$ cat src/rtl/exec_pkg.sv
// Shared types and constants for the execute/memory stage and its function unit.
package exec_pkg;

  typedef enum logic [1:0] {
    ST_IDLE = 2'd0,
    ST_REQ  = 2'd1,
    ST_WAIT = 2'd2,
    ST_DONE = 2'd3
  } state_t;

  // Bit positions inside the 4-bit flag word {V,C,N,Z}.
  localparam int FLAG_V = 3;
  localparam int FLAG_C = 2;
  localparam int FLAG_N = 1;
  localparam int FLAG_Z = 0;

  localparam logic ERR_NONE = 1'b0;
  localparam logic ERR_SET  = 1'b1;
  localparam logic WB_NONE  = 1'b0;
  localparam logic WB_REG   = 1'b1;

  // Function-unit operation selects (fs field).
  localparam logic [3:0] FS_ADD = 4'd0;
  localparam logic [3:0] FS_SUB = 4'd1;
  localparam logic [3:0] FS_AND = 4'd2;
  localparam logic [3:0] FS_OR  = 4'd3;
  localparam logic [3:0] FS_XOR = 4'd4;
  localparam logic [3:0] FS_SLL = 4'd5;
  localparam logic [3:0] FS_SRL = 4'd6;
  localparam logic [3:0] FS_SRA = 4'd7;
  localparam logic [3:0] FS_SLT = 4'd8;

  // Upper-immediate opcode: the unit just forwards operand B.
  localparam logic [6:0] OPC_LUI = 7'h37;

endpackage

$ cat src/rtl/exec_mem_stage_function_unit.sv
// Combinational 32-bit function unit: arithmetic, logic, shifts, set-less-than.
// Carry/overflow are meaningful only for add/sub; N and Z track the result.
module FunctionUnit
  import exec_pkg::*;
(
  input  logic [6:0]  opcode,
  input  logic [3:0]  fs,
  input  logic [4:0]  sh,
  input  logic [31:0] a,
  input  logic [31:0] b,
  output logic [31:0] fout,
  output logic [3:0]  flags
);

  // Select the operation result and its carry/overflow.
  always_comb begin
    logic [32:0] sum;
    logic [32:0] diff;
    logic        c;
    logic        v;
    sum  = {1'b0, a} + {1'b0, b};
    diff = {1'b0, a} + {1'b0, ~b} + 33'd1;
    fout = 32'd0;
    c    = 1'b0;
    v    = 1'b0;
    if (opcode == OPC_LUI) begin
      fout = b;
    end else begin
      case (fs)
        FS_ADD: begin
          fout = sum[31:0];
          c    = sum[32];
          v    = (a[31] == b[31]) && (sum[31] != a[31]);
        end
        FS_SUB: begin
          fout = diff[31:0];
          c    = diff[32];
          v    = (a[31] != b[31]) && (diff[31] != a[31]);
        end
        FS_AND:  fout = a & b;
        FS_OR:   fout = a | b;
        FS_XOR:  fout = a ^ b;
        FS_SLL:  fout = a << sh;
        FS_SRL:  fout = a >> sh;
        FS_SRA:  fout = $unsigned($signed(a) >>> sh);
        FS_SLT:  fout = {31'd0, ($signed(a) < $signed(b))};
        default: fout = b;
      endcase
    end
    flags         = 4'd0;
    flags[FLAG_V] = v;
    flags[FLAG_C] = c;
    flags[FLAG_N] = fout[31];
    flags[FLAG_Z] = (fout == 32'd0);
  end

endmodule

$ cat src/rtl/exec_mem_stage.sv
// Execute/memory stage: one op in flight. ALU ops finish in one cycle; loads and
// stores go through a req/gnt/rvalid port with a bounded wait for read data.
// Handshakes: a transfer happens on a rising edge where valid & ready are both 1;
// in_ready depends only on state and out_ready; out_* hold while out_valid & !out_ready.
module exec_mem_stage
  import exec_pkg::*;
#(
  parameter int DATA_W    = 32,
  parameter int ADDR_W    = 11,
  parameter int BYTE_ADDR = 0,
  parameter int TIMEOUT   = 255
) (
  input  logic              clk,
  input  logic              rst_n,
  input  logic              in_valid,
  output logic              in_ready,
  input  logic [6:0]        in_opcode,
  input  logic [3:0]        in_fs,
  input  logic [4:0]        in_sh,
  input  logic [DATA_W-1:0] in_bus_a,
  input  logic [DATA_W-1:0] in_bus_b,
  input  logic              in_mr,
  input  logic              in_mw,
  input  logic [4:0]        in_rd,
  output logic              out_valid,
  input  logic              out_ready,
  output logic [DATA_W-1:0] out_data,
  output logic [4:0]        out_rd,
  output logic              out_wb,
  output logic [3:0]        out_flags,
  output logic              out_err,
  output logic              dm_req,
  output logic              dm_we,
  output logic [ADDR_W-1:0] dm_addr,
  output logic [DATA_W-1:0] dm_wdata,
  input  logic              dm_gnt,
  input  logic              dm_rvalid,
  input  logic [DATA_W-1:0] dm_rdata
);

  localparam int CNT_W = $clog2(TIMEOUT + 1);

  state_t              state, state_d;
  logic [CNT_W-1:0]    cnt, cnt_d;
  logic [DATA_W-1:0]   data_d, wdata_d;
  logic [4:0]          rd_d;
  logic                wb_d, err_d, req_d, we_d;
  logic [3:0]          flags_d;
  logic [ADDR_W-1:0]   addr_d;
  logic [ADDR_W-1:0]   word_addr;
  logic                misaligned;
  logic                accept;
  logic [31:0]         fu_out;
  logic [3:0]          fu_flags;

  FunctionUnit u_fu (
    .opcode (in_opcode),
    .fs     (in_fs),
    .sh     (in_sh),
    .a      (32'(in_bus_a)),
    .b      (32'(in_bus_b)),
    .fout   (fu_out),
    .flags  (fu_flags)
  );

  // Byte addressing drops the two low bits and flags them when non-zero.
  generate
    if (BYTE_ADDR != 0) begin : g_byte_addr
      assign word_addr  = in_bus_a[ADDR_W+1:2];
      assign misaligned = |in_bus_a[1:0];
    end else begin : g_word_addr
      assign word_addr  = in_bus_a[ADDR_W-1:0];
      assign misaligned = 1'b0;
    end
  endgenerate

  assign in_ready  = (state == ST_IDLE) || ((state == ST_DONE) && out_ready);
  assign accept    = in_valid && in_ready;
  assign out_valid = (state == ST_DONE);

  // Next-state and next-register values; everything holds unless changed below.
  always_comb begin
    state_d = state;
    cnt_d   = cnt;
    data_d  = out_data;
    rd_d    = out_rd;
    wb_d    = out_wb;
    flags_d = out_flags;
    err_d   = out_err;
    req_d   = dm_req;
    we_d    = dm_we;
    addr_d  = dm_addr;
    wdata_d = dm_wdata;
    case (state)
      ST_IDLE, ST_DONE: begin
        if (accept) begin
          rd_d    = in_rd;
          data_d  = '0;
          flags_d = '0;
          wb_d    = WB_NONE;
          err_d   = ERR_NONE;
          if ((in_mr && in_mw) || ((in_mr || in_mw) && misaligned)) begin
            err_d   = ERR_SET;
            state_d = ST_DONE;
          end else if (in_mr || in_mw) begin
            req_d   = 1'b1;
            we_d    = in_mw;
            addr_d  = word_addr;
            wdata_d = in_mw ? in_bus_b : '0;
            state_d = ST_REQ;
          end else begin
            data_d  = DATA_W'(fu_out);
            flags_d = fu_flags;
            wb_d    = WB_REG;
            state_d = ST_DONE;
          end
        end else if ((state == ST_DONE) && out_ready) begin
          state_d = ST_IDLE;
        end
      end
      ST_REQ: begin
        if (dm_gnt) begin
          req_d = 1'b0;
          we_d  = 1'b0;
          if (dm_we) begin
            state_d = ST_DONE;
          end else if (dm_rvalid) begin
            data_d  = dm_rdata;
            wb_d    = WB_REG;
            state_d = ST_DONE;
          end else begin
            cnt_d   = '0;
            state_d = ST_WAIT;
          end
        end
      end
      ST_WAIT: begin
        cnt_d = cnt + CNT_W'(1);
        if (dm_rvalid) begin
          data_d  = dm_rdata;
          wb_d    = WB_REG;
          state_d = ST_DONE;
        end else if (cnt == CNT_W'(TIMEOUT - 1)) begin
          err_d   = ERR_SET;
          state_d = ST_DONE;
        end
      end
      default: state_d = ST_IDLE;
    endcase
  end

  // State, counter and all registered outputs.
  always_ff @(posedge clk or negedge rst_n) begin
    if (!rst_n) begin
      state     <= ST_IDLE;
      cnt       <= '0;
      out_data  <= '0;
      out_rd    <= '0;
      out_wb    <= 1'b0;
      out_flags <= '0;
      out_err   <= 1'b0;
      dm_req    <= 1'b0;
      dm_we     <= 1'b0;
      dm_addr   <= '0;
      dm_wdata  <= '0;
    end else begin
      state     <= state_d;
      cnt       <= cnt_d;
      out_data  <= data_d;
      out_rd    <= rd_d;
      out_wb    <= wb_d;
      out_flags <= flags_d;
      out_err   <= err_d;
      dm_req    <= req_d;
      dm_we     <= we_d;
      dm_addr   <= addr_d;
      dm_wdata  <= wdata_d;
    end
  end

endmodule
$ cat config.mk
export PLATFORM = asap7
export DESIGN_NAME = exec_mem_stage
export DESIGN_NICKNAME = d
export VERILOG_FILES = /design/src/rtl/exec_pkg.sv /design/src/rtl/exec_mem_stage_function_unit.sv /design/src/rtl/exec_mem_stage.sv
export SDC_FILE = /design/constraint.sdc
export NUM_CORES = 1
export LEC_CHECK = 0
export BUFFER_PORTS_ARGS = -buffer_cell BUFx2_ASAP7_75t_R
export CAP_MARGIN = 20
export CORE_MARGIN = 1
export CORE_UTILIZATION = 55
export CORNER = BC
export DETAILED_ROUTE_END_ITERATION = 10
export GPL_ROUTABILITY_DRIVEN = 0
export GPL_TIMING_DRIVEN = 1
export PLACE_DENSITY = 0.78
export SYNTH_ARGS = -nofsm -noshare
export SYNTH_HDL_FRONTEND = slang
export SYNTH_SLANG_ARGS = --single-unit
$ cat constraint.sdc
# times in ps, capacitances in fF
create_clock -name clk -period 520 [get_ports clk]
set_input_delay 52 -clock clk [delete_from_list [all_inputs] [get_ports clk]]
set_output_delay 52 -clock clk [all_outputs]
set_load 3 [all_outputs]
# Word level (Yosys, flattened, before mapping)
# Index checks and enable logic that the tools add are counted.
# op_classes
addsub	4
mul	0
n_div	0
magnitude_cmp	1
eq_ne	27
shifts	3
mux	51
n_bitwise	5
reduce_logical	21
# ops
op	n
case mux 32 bit (9 select lines)	1
two-way mux 32 bit	8
case mux 32 bit (3 select lines)	1
adder 32 x 32 -> 33 bit	2
adder 33 x 1 -> 33 bit (second input constant)	1
AND 32 bit	1
logical NOT 32 bit	1
less-than comparator 32 bit	1
inverter 32 bit	1
bitwise OR 32 bit	1
<< shifter 32 x 5 -> 32 bit	1
right shift 32 x 5 -> 32 bit	1
>>> shifter 32 x 5 -> 32 bit	1
bitwise XOR 32 bit	1
two-way mux 8 bit	3
two-way mux 1 bit	21
equality test 4 x 3 -> 1 bit (second input constant)	4
!= test 2 bit (second input constant)	8
case mux 8 bit (2 select lines)	1
two-way mux 2 bit	7
AND reduction 4 bit	3
case mux 1 bit (2 select lines)	5
adder 8 x 1 -> 8 bit (second input constant)	1
equality test 4 x 2 -> 1 bit (second input constant)	2
22 further kinds	35
# word_totals
ff_bits	98
latchBits	0
ram_bits	0
mem_bits_ro	0
input_bits	125
mem_count	0

# Depth between registers and ports, before layout
# Gate-level depths: netlist of run 1.
# depth
word_depth	9
depth_mapped	21
depth_no_buf	20

# Modules after synthesis
# From an unflattened synthesis of run 1, not the netlist that was laid out.
# hier_totals
cells_unflattened	2258
area_unflattened_um2	256.506
# by_module_without_submodules
mod	instances	cells_each	area_each_um2
FunctionUnit	1	1716	180.807
exec_mem_stage	1	542	75.699

# Least setup slack after synthesis of run 1
# Ideal clock, no wire load.
# synth_path
path_kind	input -> register
from	input in_bus_a[3]
to	register out_flags[0]
setup_time_ps	14.9
arrival_time_ps	499.6
required_ps	505.1
slack_ps	5.6
cell_stages	21
path_buffers	1
cell_sequence	BUFx2 -> XNOR2x2 -> OA211x2 -> OA31x2 -> OA31x2 -> AO221x1 -> AO21x1 -> AO21x1 -> AOI21x1 -> INVx1 -> FAx1 -> NAND2x1 -> OA222x2 -> AND3x1 -> AO32x1 -> AND3x1 -> AND5x1 -> AND5x1 -> AND5x1 -> AND5x1 -> AO32x2
# synth_between
elab_chain_len	7
word_cells_on_any_way	15
cone_classes	add/sub (3); order compare (1); shift (3); mux (4); bitwise (3); reduce/logical (1)
# synth_lines
item	line_no	rtl
start, declared	exec_mem_stage.sv:20	input logic [DATA_W-1:0] in_bus_a,
adder 32 x 32 -> 33 bit	exec_mem_stage_function_unit.sv:22	diff = {1'b0, a} + {1'b0, ~b} + 33'd1;
adder 33 x 1 -> 33 bit	exec_mem_stage_function_unit.sv:22	
case mux 32 bit (9 select lines) (*)	exec_mem_stage_function_unit.sv:29	case (fs)
two-way mux 32 bit (*)	exec_mem_stage_function_unit.sv:26	if (opcode == OPC_LUI) begin
logical NOT 32 bit (*)	exec_mem_stage_function_unit.sv:54	flags[FLAG_Z] = (fout == 32'd0);
two-way mux 4 bit (*)	exec_mem_stage.sv:105	end else if (in_mr || in_mw) begin
two-way mux 4 bit (*)	exec_mem_stage.sv:102	if ((in_mr && in_mw) || ((in_mr || in_mw) && misaligned)) begin
end signal, assigned	exec_mem_stage.sv:172	out_flags <= flags_d;
end, declared	exec_mem_stage.sv:30	output logic [3:0] out_flags,
# Mark *: on every way between the ends. The rest lies on a longest branch, timed or not.
# A chain may end at the register's enable or synchronous reset.

# Final worst setup path of run 1
# layout_path
from	input in_bus_b[3]
to	register out_flags[0]
# layout_between
elab_chain_len	8
word_cells_on_any_way	13
cone_classes	add/sub (3); order compare (1); mux (4); bitwise (4); reduce/logical (1)
# layout_lines
item	line_no	rtl
start, declared	exec_mem_stage.sv:21	input logic [DATA_W-1:0] in_bus_b,
inverter 32 bit	exec_mem_stage_function_unit.sv:22	
adder 32 x 32 -> 33 bit	exec_mem_stage_function_unit.sv:22	
adder 33 x 1 -> 33 bit	exec_mem_stage_function_unit.sv:22	
case mux 32 bit (9 select lines)	exec_mem_stage_function_unit.sv:29	
two-way mux 32 bit (*)	exec_mem_stage_function_unit.sv:26	
logical NOT 32 bit (*)	exec_mem_stage_function_unit.sv:54	
two-way mux 4 bit (*)	exec_mem_stage.sv:105	
two-way mux 4 bit (*)	exec_mem_stage.sv:102	
# Marks and branches as above.

==> results of run 1 <==
[cells in the mapped netlist, types with 59 or more instances]
cell type                count
INVx1_ASAP7_75t_R          212
AND3x1_ASAP7_75t_R          98
AO22x1_ASAP7_75t_R          59
OA211x2_ASAP7_75t_R        110
NAND2x1_ASAP7_75t_R        150
DFFASRHQNx1_ASAP7_75t_R     98
AND2x2_ASAP7_75t_R         160
OA21x2_ASAP7_75t_R         150
AO221x1_ASAP7_75t_R         63
BUFx2_ASAP7_75t_R          174
AO21x1_ASAP7_75t_R         204
OR3x1_ASAP7_75t_R           79
[logic make-up (layout without fill, tap and decap cells)]
kind of cell             after synthesis  count (layout)  share of synthesized area (%)
AND/OR/NAND/NOR                      664             664                          25.46
adder cells (fa/ha/maj)               51              51                          2.912
XOR/XNOR                              80              80                          5.431
flip-flops                            98              98                          15.65
other                                  1              98                        0.01843
buffers and inverters                400             527                          9.842
AO/OA/AOI/OAI                        821             821                          40.68
[through the flow]
stage               power, mW  util [%]
floorplan               1.561         -
global placement        1.815     60.02
detailed placement      1.830     60.02
CTS                     2.008     60.63
global route            2.080     60.63
finish                  2.018     60.63
[worst paths after layout]
check	endpoint	slack [ps]	from
hold / removal	out_rd[4]	12	in_rd[4]
max in group asynchronous	dm_wdata[2]	395	rst_n
hold reg to reg	out_data[1]	40	out_data[1]
setup / recovery	out_flags[0]	56	in_bus_b[3]
min in group asynchronous	dm_wdata[25]	20	rst_n
setup reg to reg	dm_addr[0]	149	state[0]
[per-layer routing]
| metal | track usage (%) | wire length (um) |
|---|---|---|
| M7 | 0.2303 | 11 |
| M6 | 0.01215 | 7 |
| M5 | 4.685 | 371 |
| M4 | 7.882 | 1535 |
| M3 | 35.30 | 3688 |
| M2 | 38.69 | 2279 |
[layout make-up]
| type | instances | share of cell area [%] |
|---|---|---|
| Clock buffer | 9 | 0.3560 |
| Clock inverter | 7 | 0.6499 |
| Inverter | 213 | 3.617 |
| Multi-Input combinational cell | 1616 | 68.52 |
| Sequential cell | 98 | 14.40 |
| Tap cell | 152 | 1.718 |
| Tie cell | 98 | 1.661 |
| Timing Repair Buffer | 298 | 9.076 |
[placed cells by master, fill, tap and decap left out, drive strengths merged, types with 64 or more instances in the layout]
master and count:
TIEHI 98, OR3 79, AND2 161, AO221 64, OA211 110, OA21 150, DFFASRHQN 98, AND3 98
BUF 307, NAND2 150, AO21 204, INV 216
[worst reg2reg max path: stages, from the launching register on]
cell and delay, ps:
DFFASRHQNx1_ASAP7_75t_R 71, NAND2x1_ASAP7_75t_R 21, INVx1_ASAP7_75t_R 11, AO21x1_ASAP7_75t_R 35
NAND2x1_ASAP7_75t_R 60, NOR3x1_ASAP7_75t_R 69, BUFx3_ASAP7_75t_R 47, AND2x2_ASAP7_75t_R 39
AO21x1_ASAP7_75t_R 16
[registers in the layout, indices dropped and copies added, names as in the netlist]
name and cells:
out_wb 1, out_flags 4, dm_req 1, dm_addr 11, dm_we 1, state 2, dm_wdata 32, out_rd 5
out_data 32, cnt 8, out_err 1
[where the power goes]
group | leakage [nW] | total, mW | switching [mW] | internal (mW)
sequential | 11.0 | 0.498 | 0.0630 | 0.435
combinational | 139 | 1.34 | 0.734 | 0.605
clock | 1.47 | 0.181 | 0.124 | 0.0576
==> reports/qor.txt, run 1 <==
total track usage = 17.74%
number of sinks on the clock net = 98
Area contributors post-synth = DFFASRHQNx1_ASAP7_75t_R (16%), AO21x1_ASAP7_75t_R (7.5%), OA21x2_ASAP7_75t_R (6.5%)
share of synthesized area occupied by flip-flops and latches = 15.65%
result of the run = finished clean
first drt pass iteration count = 5
Setup Fix Bufs, Post-CTS = 0
number of cells upsized or downsized after cts = 0
post-route clock skew = 6.089 ps
number of hold violations in the final report = 0
number of max-capacitance violations reported = 0
shortest period the worst path allows = 463.9 ps
cell occurring most often along the worst timing path = AND5x1_ASAP7_75t_R
ANT nets after route = 0
path class of the lowest-slack min-delay path = in2reg
Num CTS Buffers = 9
async set-reset flop share out of synthesis = 100.0%
cell area after synthesis = 237.3 um^2
power per cell area = 7824 nW/um^2
ordered cell list for the critical path = BUFx2, XNOR2x2, OA211x2, OA31x2, OA31x2, AO221x1, AO21x1, AO21x1, AOI21x1, INVx1, FAx1, NAND2x1, OA222x2, AND3x1, AO32x1, AND3x1, AND5x1, AND5x1, AND5x1, AND5x1, AO32x2
endpoint required time on the critical path = 563 ps
P_leak = 151.6 nW
fraction of layout cells with a size suffix above 1 = 41.21%
clock latency on the worst-skew pair = 59 ps
slowest CP cell = AND5x1_ASAP7_75t_R
num rows = 76
DRC violation total after the first TritonRoute iteration = 778
worst slack at placement = 3.114 ps
total core area = 425.5 um^2
CTS Buffer Depth = 2
global-route wire length before repair = 11400 um
io pins = 215
largest net degree at the start of global routing = 51
Layout area overhead = 8.705%
via count of the first global-routing pass = 19845
largest incremental delay on the critical path = 30 ps
Hold Buf Count CTS = 0
aggregate global routing overflow = 0
number of DRC violations after detailed routing = 0
Pins Over Slew Limit = 0
Antenna diodes = 0
crit share post-route = 89.22%
setup TNS = 0 ps
Post-Synthesis Mean Instance Area = 0.1122 um^2
kind of start point of the critical path = input pin
filler instances = 2299
Achievable Freq = 2155 MHz
gate family responsible for the most delay along the worst path = compound AO/OA/AOI/OAI gates
net count of the finished layout = 2462
clock-pin transition on the worst setup and hold timing paths = 27 ps
Post-Layout Cell Count = 2491
biggest fanout along the worst timing path = 4
via density per instance = 9.298
Slew HR = 37.69%
number of buffers inserted by port buffering = 214
pin slew with the least headroom to its limit = 199.4 ps
Arr. time, crit path = 507 ps
number of setup violations in the final report = 0
maximum level of the CTS H-tree = 3
area used by multi-input combinational logic = 176.8 um^2
Crit. End Element = flop
cell at the root of the clock tree = BUFx4_ASAP7_75t_R
DIE AREA = 518.6 um^2
detailed placer's ending HPWL = 6289 um
worst voltage drop across the vdd grid = 6.862 mV
die outline width = 22.77 um
count of unique library cells instantiated by Yosys = 50
final instance area = 258.0 um^2
Cells after DPL = 2475
share of the synthesized area in the top cell type = 15.65%
Synth warnings = 1
depth of the worst hold-timing path = 3
synthesized instance count = 2115
total via count after detailed routing = 23161
dominant cell type by area after synthesis = DFFASRHQNx1_ASAP7_75t_R
routed length per instance = 3.169 um
TritonCTS clock tree = built
register area = 37.15 um^2
depth of the worst register-to-register path = 8
number of stages on the worst setup path = 21
Worst Setup Slack, final = 56.06 ps
Worst Setup Path Type = in2reg
RSZ-0062 raised after global routing = false
Die H = 22.77 um
prevailing post-synth register cell = DFFASRHQNx1_ASAP7_75t_R
flip-flop and latch count after synthesis = 98
post-place instance area = 255.4 um^2
Initial Util = 55.78%
total wire length = 7893 um
count of buffer and inverter cells on the critical path = 2
worst hold slack after final layout = 12.48 ps
(Power assumes the default switching activity.)
==> run 2: changes to the inputs <==
- CORE_UTILIZATION: 55 -> 25
- PLACE_DENSITY: 0.78 -> 0.42
==> run 2 against run 1 <==
Non-clock buffer count increased by 26. Die area increased by 110%. Register-to-register slack improved by 16 ps. Critical endpoint unchanged. Largest power group unchanged.
==> reports/qor.txt, run 2 (same netlist as run 1, synthesis figures left out) <==
result of the run = finished clean
number of DRC violations after detailed routing = 0 (unchanged)
Hold Buf Count CTS = 0 (unchanged)
CTS Buffer Depth = 2 (unchanged)
clock latency on the worst-skew pair = 49 ps (-10 ps)
biggest fanout along the worst timing path = 3 (-1)
crit share post-route = 89.66% (+0.44 points)
largest incremental delay on the critical path = 30 ps (about the same)
Achievable Freq = 2145 MHz (-0.49%)
total via count after detailed routing = 23244 (+0.36%)
Num CTS Buffers = 9 (unchanged)
Total Power = 2.082 mW (+3.2%)
clock-pin transition on the worst setup and hold timing paths = 17 ps (-11 ps)
routed length per instance = 3.722 um (+17%)
total wire length = 9857 um (+25%)
worst slack at placement = 3.221 ps (+0.1073 ps)
register area = 37.15 um^2 (unchanged)
worst voltage drop across the vdd grid = 3.146 mV (-54%)
Antenna diodes = 0 (unchanged)
TritonCTS clock tree = built
Worst Setup Slack, final = 53.78 ps (-2.274 ps)
Initial Util = 25.27% (-31 points)
RSZ-0062 raised after global routing = false
Pins Over Slew Limit = 0 (unchanged)
cell occurring most often along the worst timing path = AND5x1_ASAP7_75t_R
area used by multi-input combinational logic = 176.8 um^2 (unchanged)
final instance area = 264.6 um^2 (+2.5%)
num rows = 113 (+49%)
total track usage = 10.50% (-7.2 points)
via count of the first global-routing pass = 19481 (-1.8%)
Arr. time, crit path = 502 ps (-6 ps)
io pins = 215 (unchanged)
number of buffers inserted by port buffering = 214 (unchanged)
post-route M2 wirelength = 3817 um (+67%)
count of buffer and inverter cells on the critical path = 2 (unchanged)
pin slew with the least headroom to its limit = 212.7 ps (+13.32 ps)
via density per instance = 8.778 (-5.6%)
Crit. End Element = flop
endpoint required time on the critical path = 556 ps (-8 ps)
Post-Layout Cell Count = 2648 (+6.3%)
ANT nets after route = 0 (unchanged)
number of hold violations in the final report = 0 (unchanged)
Slew HR = 33.53% (-4.2 points)
P_leak = 154.0 nW (+1.6%)
core utilization of the finished layout = 28.17% (-32 points)
DIE AREA = 1077 um^2 (+110%)
net count of the finished layout = 2488 (+1.1%)
largest net degree at the start of global routing = 41 (-20%)
routed wire length on M3 = 4588 um (+24%)
total core area = 939.1 um^2 (+120%)
aggregate global routing overflow = 0 (unchanged)
Layout area overhead = 11.48%
cell at the root of the clock tree = BUFx8_ASAP7_75t_R
filler instances = 4618 (+100%)
DRC violation total after the first TritonRoute iteration = 612 (-21%)
fraction of layout cells with a size suffix above 1 = 41.86% (+0.65 points)
global-route wire length before repair = 13510 um (+19%)
maximum level of the CTS H-tree = 3 (unchanged)
number of cells upsized or downsized after cts = 0 (unchanged)
Setup Fix Bufs, Post-CTS = 0 (unchanged)
ordered cell list for the critical path = BUFx2, XNOR2x2, OA211x2, OA31x2, OA31x2, AO221x1, AO21x1, AO21x1, AOI21x1, INVx1, FAx1, NAND2x1, OA222x2, AND3x1, AO32x1, AND3x1, AND5x1, AND5x1, AND5x1, AND5x1, AO32x2
M4 Wirelength = 1142 um (-26%)
number of max-capacitance violations reported = 0 (unchanged)
die outline width = 32.81 um (+44%)
setup TNS = 0 ps (unchanged)
kind of start point of the critical path = input pin
number of sinks on the clock net = 98 (unchanged)
shortest period the worst path allows = 466.2 ps (+2.274 ps)
post-place instance area = 261.4 um^2 (+2.3%)
largest registers in the final layout = dm_wdata: 32 flops, out_data: 32 flops, dm_addr: 11 flops
commonest cells after routing, fill and taps aside = BUFx2_ASAP7_75t_R (214), INVx1_ASAP7_75t_R (212), AO21x1_ASAP7_75t_R (204), AND2x2_ASAP7_75t_R (160)
power per cell area = 7871 nW/um^2 (+0.60%)
worst hold slack after final layout = 17.64 ps (+5.157 ps)
Cells after DPL = 2632 (+6.3%)
path class of the lowest-slack min-delay path = in2async
number of setup violations in the final report = 0 (unchanged)
slowest CP cell = AND5x1_ASAP7_75t_R
Worst Setup Path Type = in2reg
most common cell after layout, fill and taps aside = BUFx2_ASAP7_75t_R
first drt pass iteration count = 4 (-1)
gate family responsible for the most delay along the worst path = compound AO/OA/AOI/OAI gates
post-route clock skew = 3.220 ps (-2.869 ps)
detailed placer's ending HPWL = 7911 um (+26%)
Die H = 32.81 um (+44%)
run 2: cell types whose count changed in the layout (fill, tap and decap cells not counted), moves of 2 or more:
| cell | delta |
|---|---|
| BUFx3_ASAP7_75t_R | +28 |
| BUFx4_ASAP7_75t_R | -9 |
| BUFx6f_ASAP7_75t_R | -2 |
| BUFx8_ASAP7_75t_R | +9 |
| INVx4_ASAP7_75t_R | +2 |
| INVx5_ASAP7_75t_R | -2 |
run 2: path summary, 6_finish.rpt:
kind                       cells after the start           end  slack (ps)          from
max                                           21  out_flags[0]          54   in_bus_b[4]
min                                            1  out_data[27]          18         rst_n
max reg2reg                                    8  out_data[22]         165      state[0]
min reg2reg                                    1  out_data[29]          40  out_data[29]
max in group asynchronous                      2  dm_wdata[30]         398         rst_n
min in group clk                               3     out_rd[1]          23      in_rd[1]
run 2: layout make-up:
cell class,count,area share (%)
sequential,98,14.04
multi-input combinational,1616,66.82
tie,98,1.620
clock buffer,9,0.5952
inverter,213,3.527
timing repair buffer,324,9.666
tap,283,3.119
clock inverter,7,0.6117
run 2: metal layers:
metal	global-route usage (%)	part of all wire [%]	vias to the layer above
M7	0	0.17	-
M6	0	0.19	6
M5	2.145	2.8	18
M4	3.720	12	203
M3	20.67	47	1783
M2	24.60	39	13157
M1	-	-	8077
run 2: worst register-to-register path: cells and delay by family (launching register included):
family	cells	stage delay, ps
compound gates	6	212
simple gates	2	72
flops	1	68
run 2: report_power, final:
group          internal [mW]  switching (mW)
sequential             0.436          0.0609
combinational          0.613           0.755
clock                 0.0911           0.125
total                   1.14           0.941
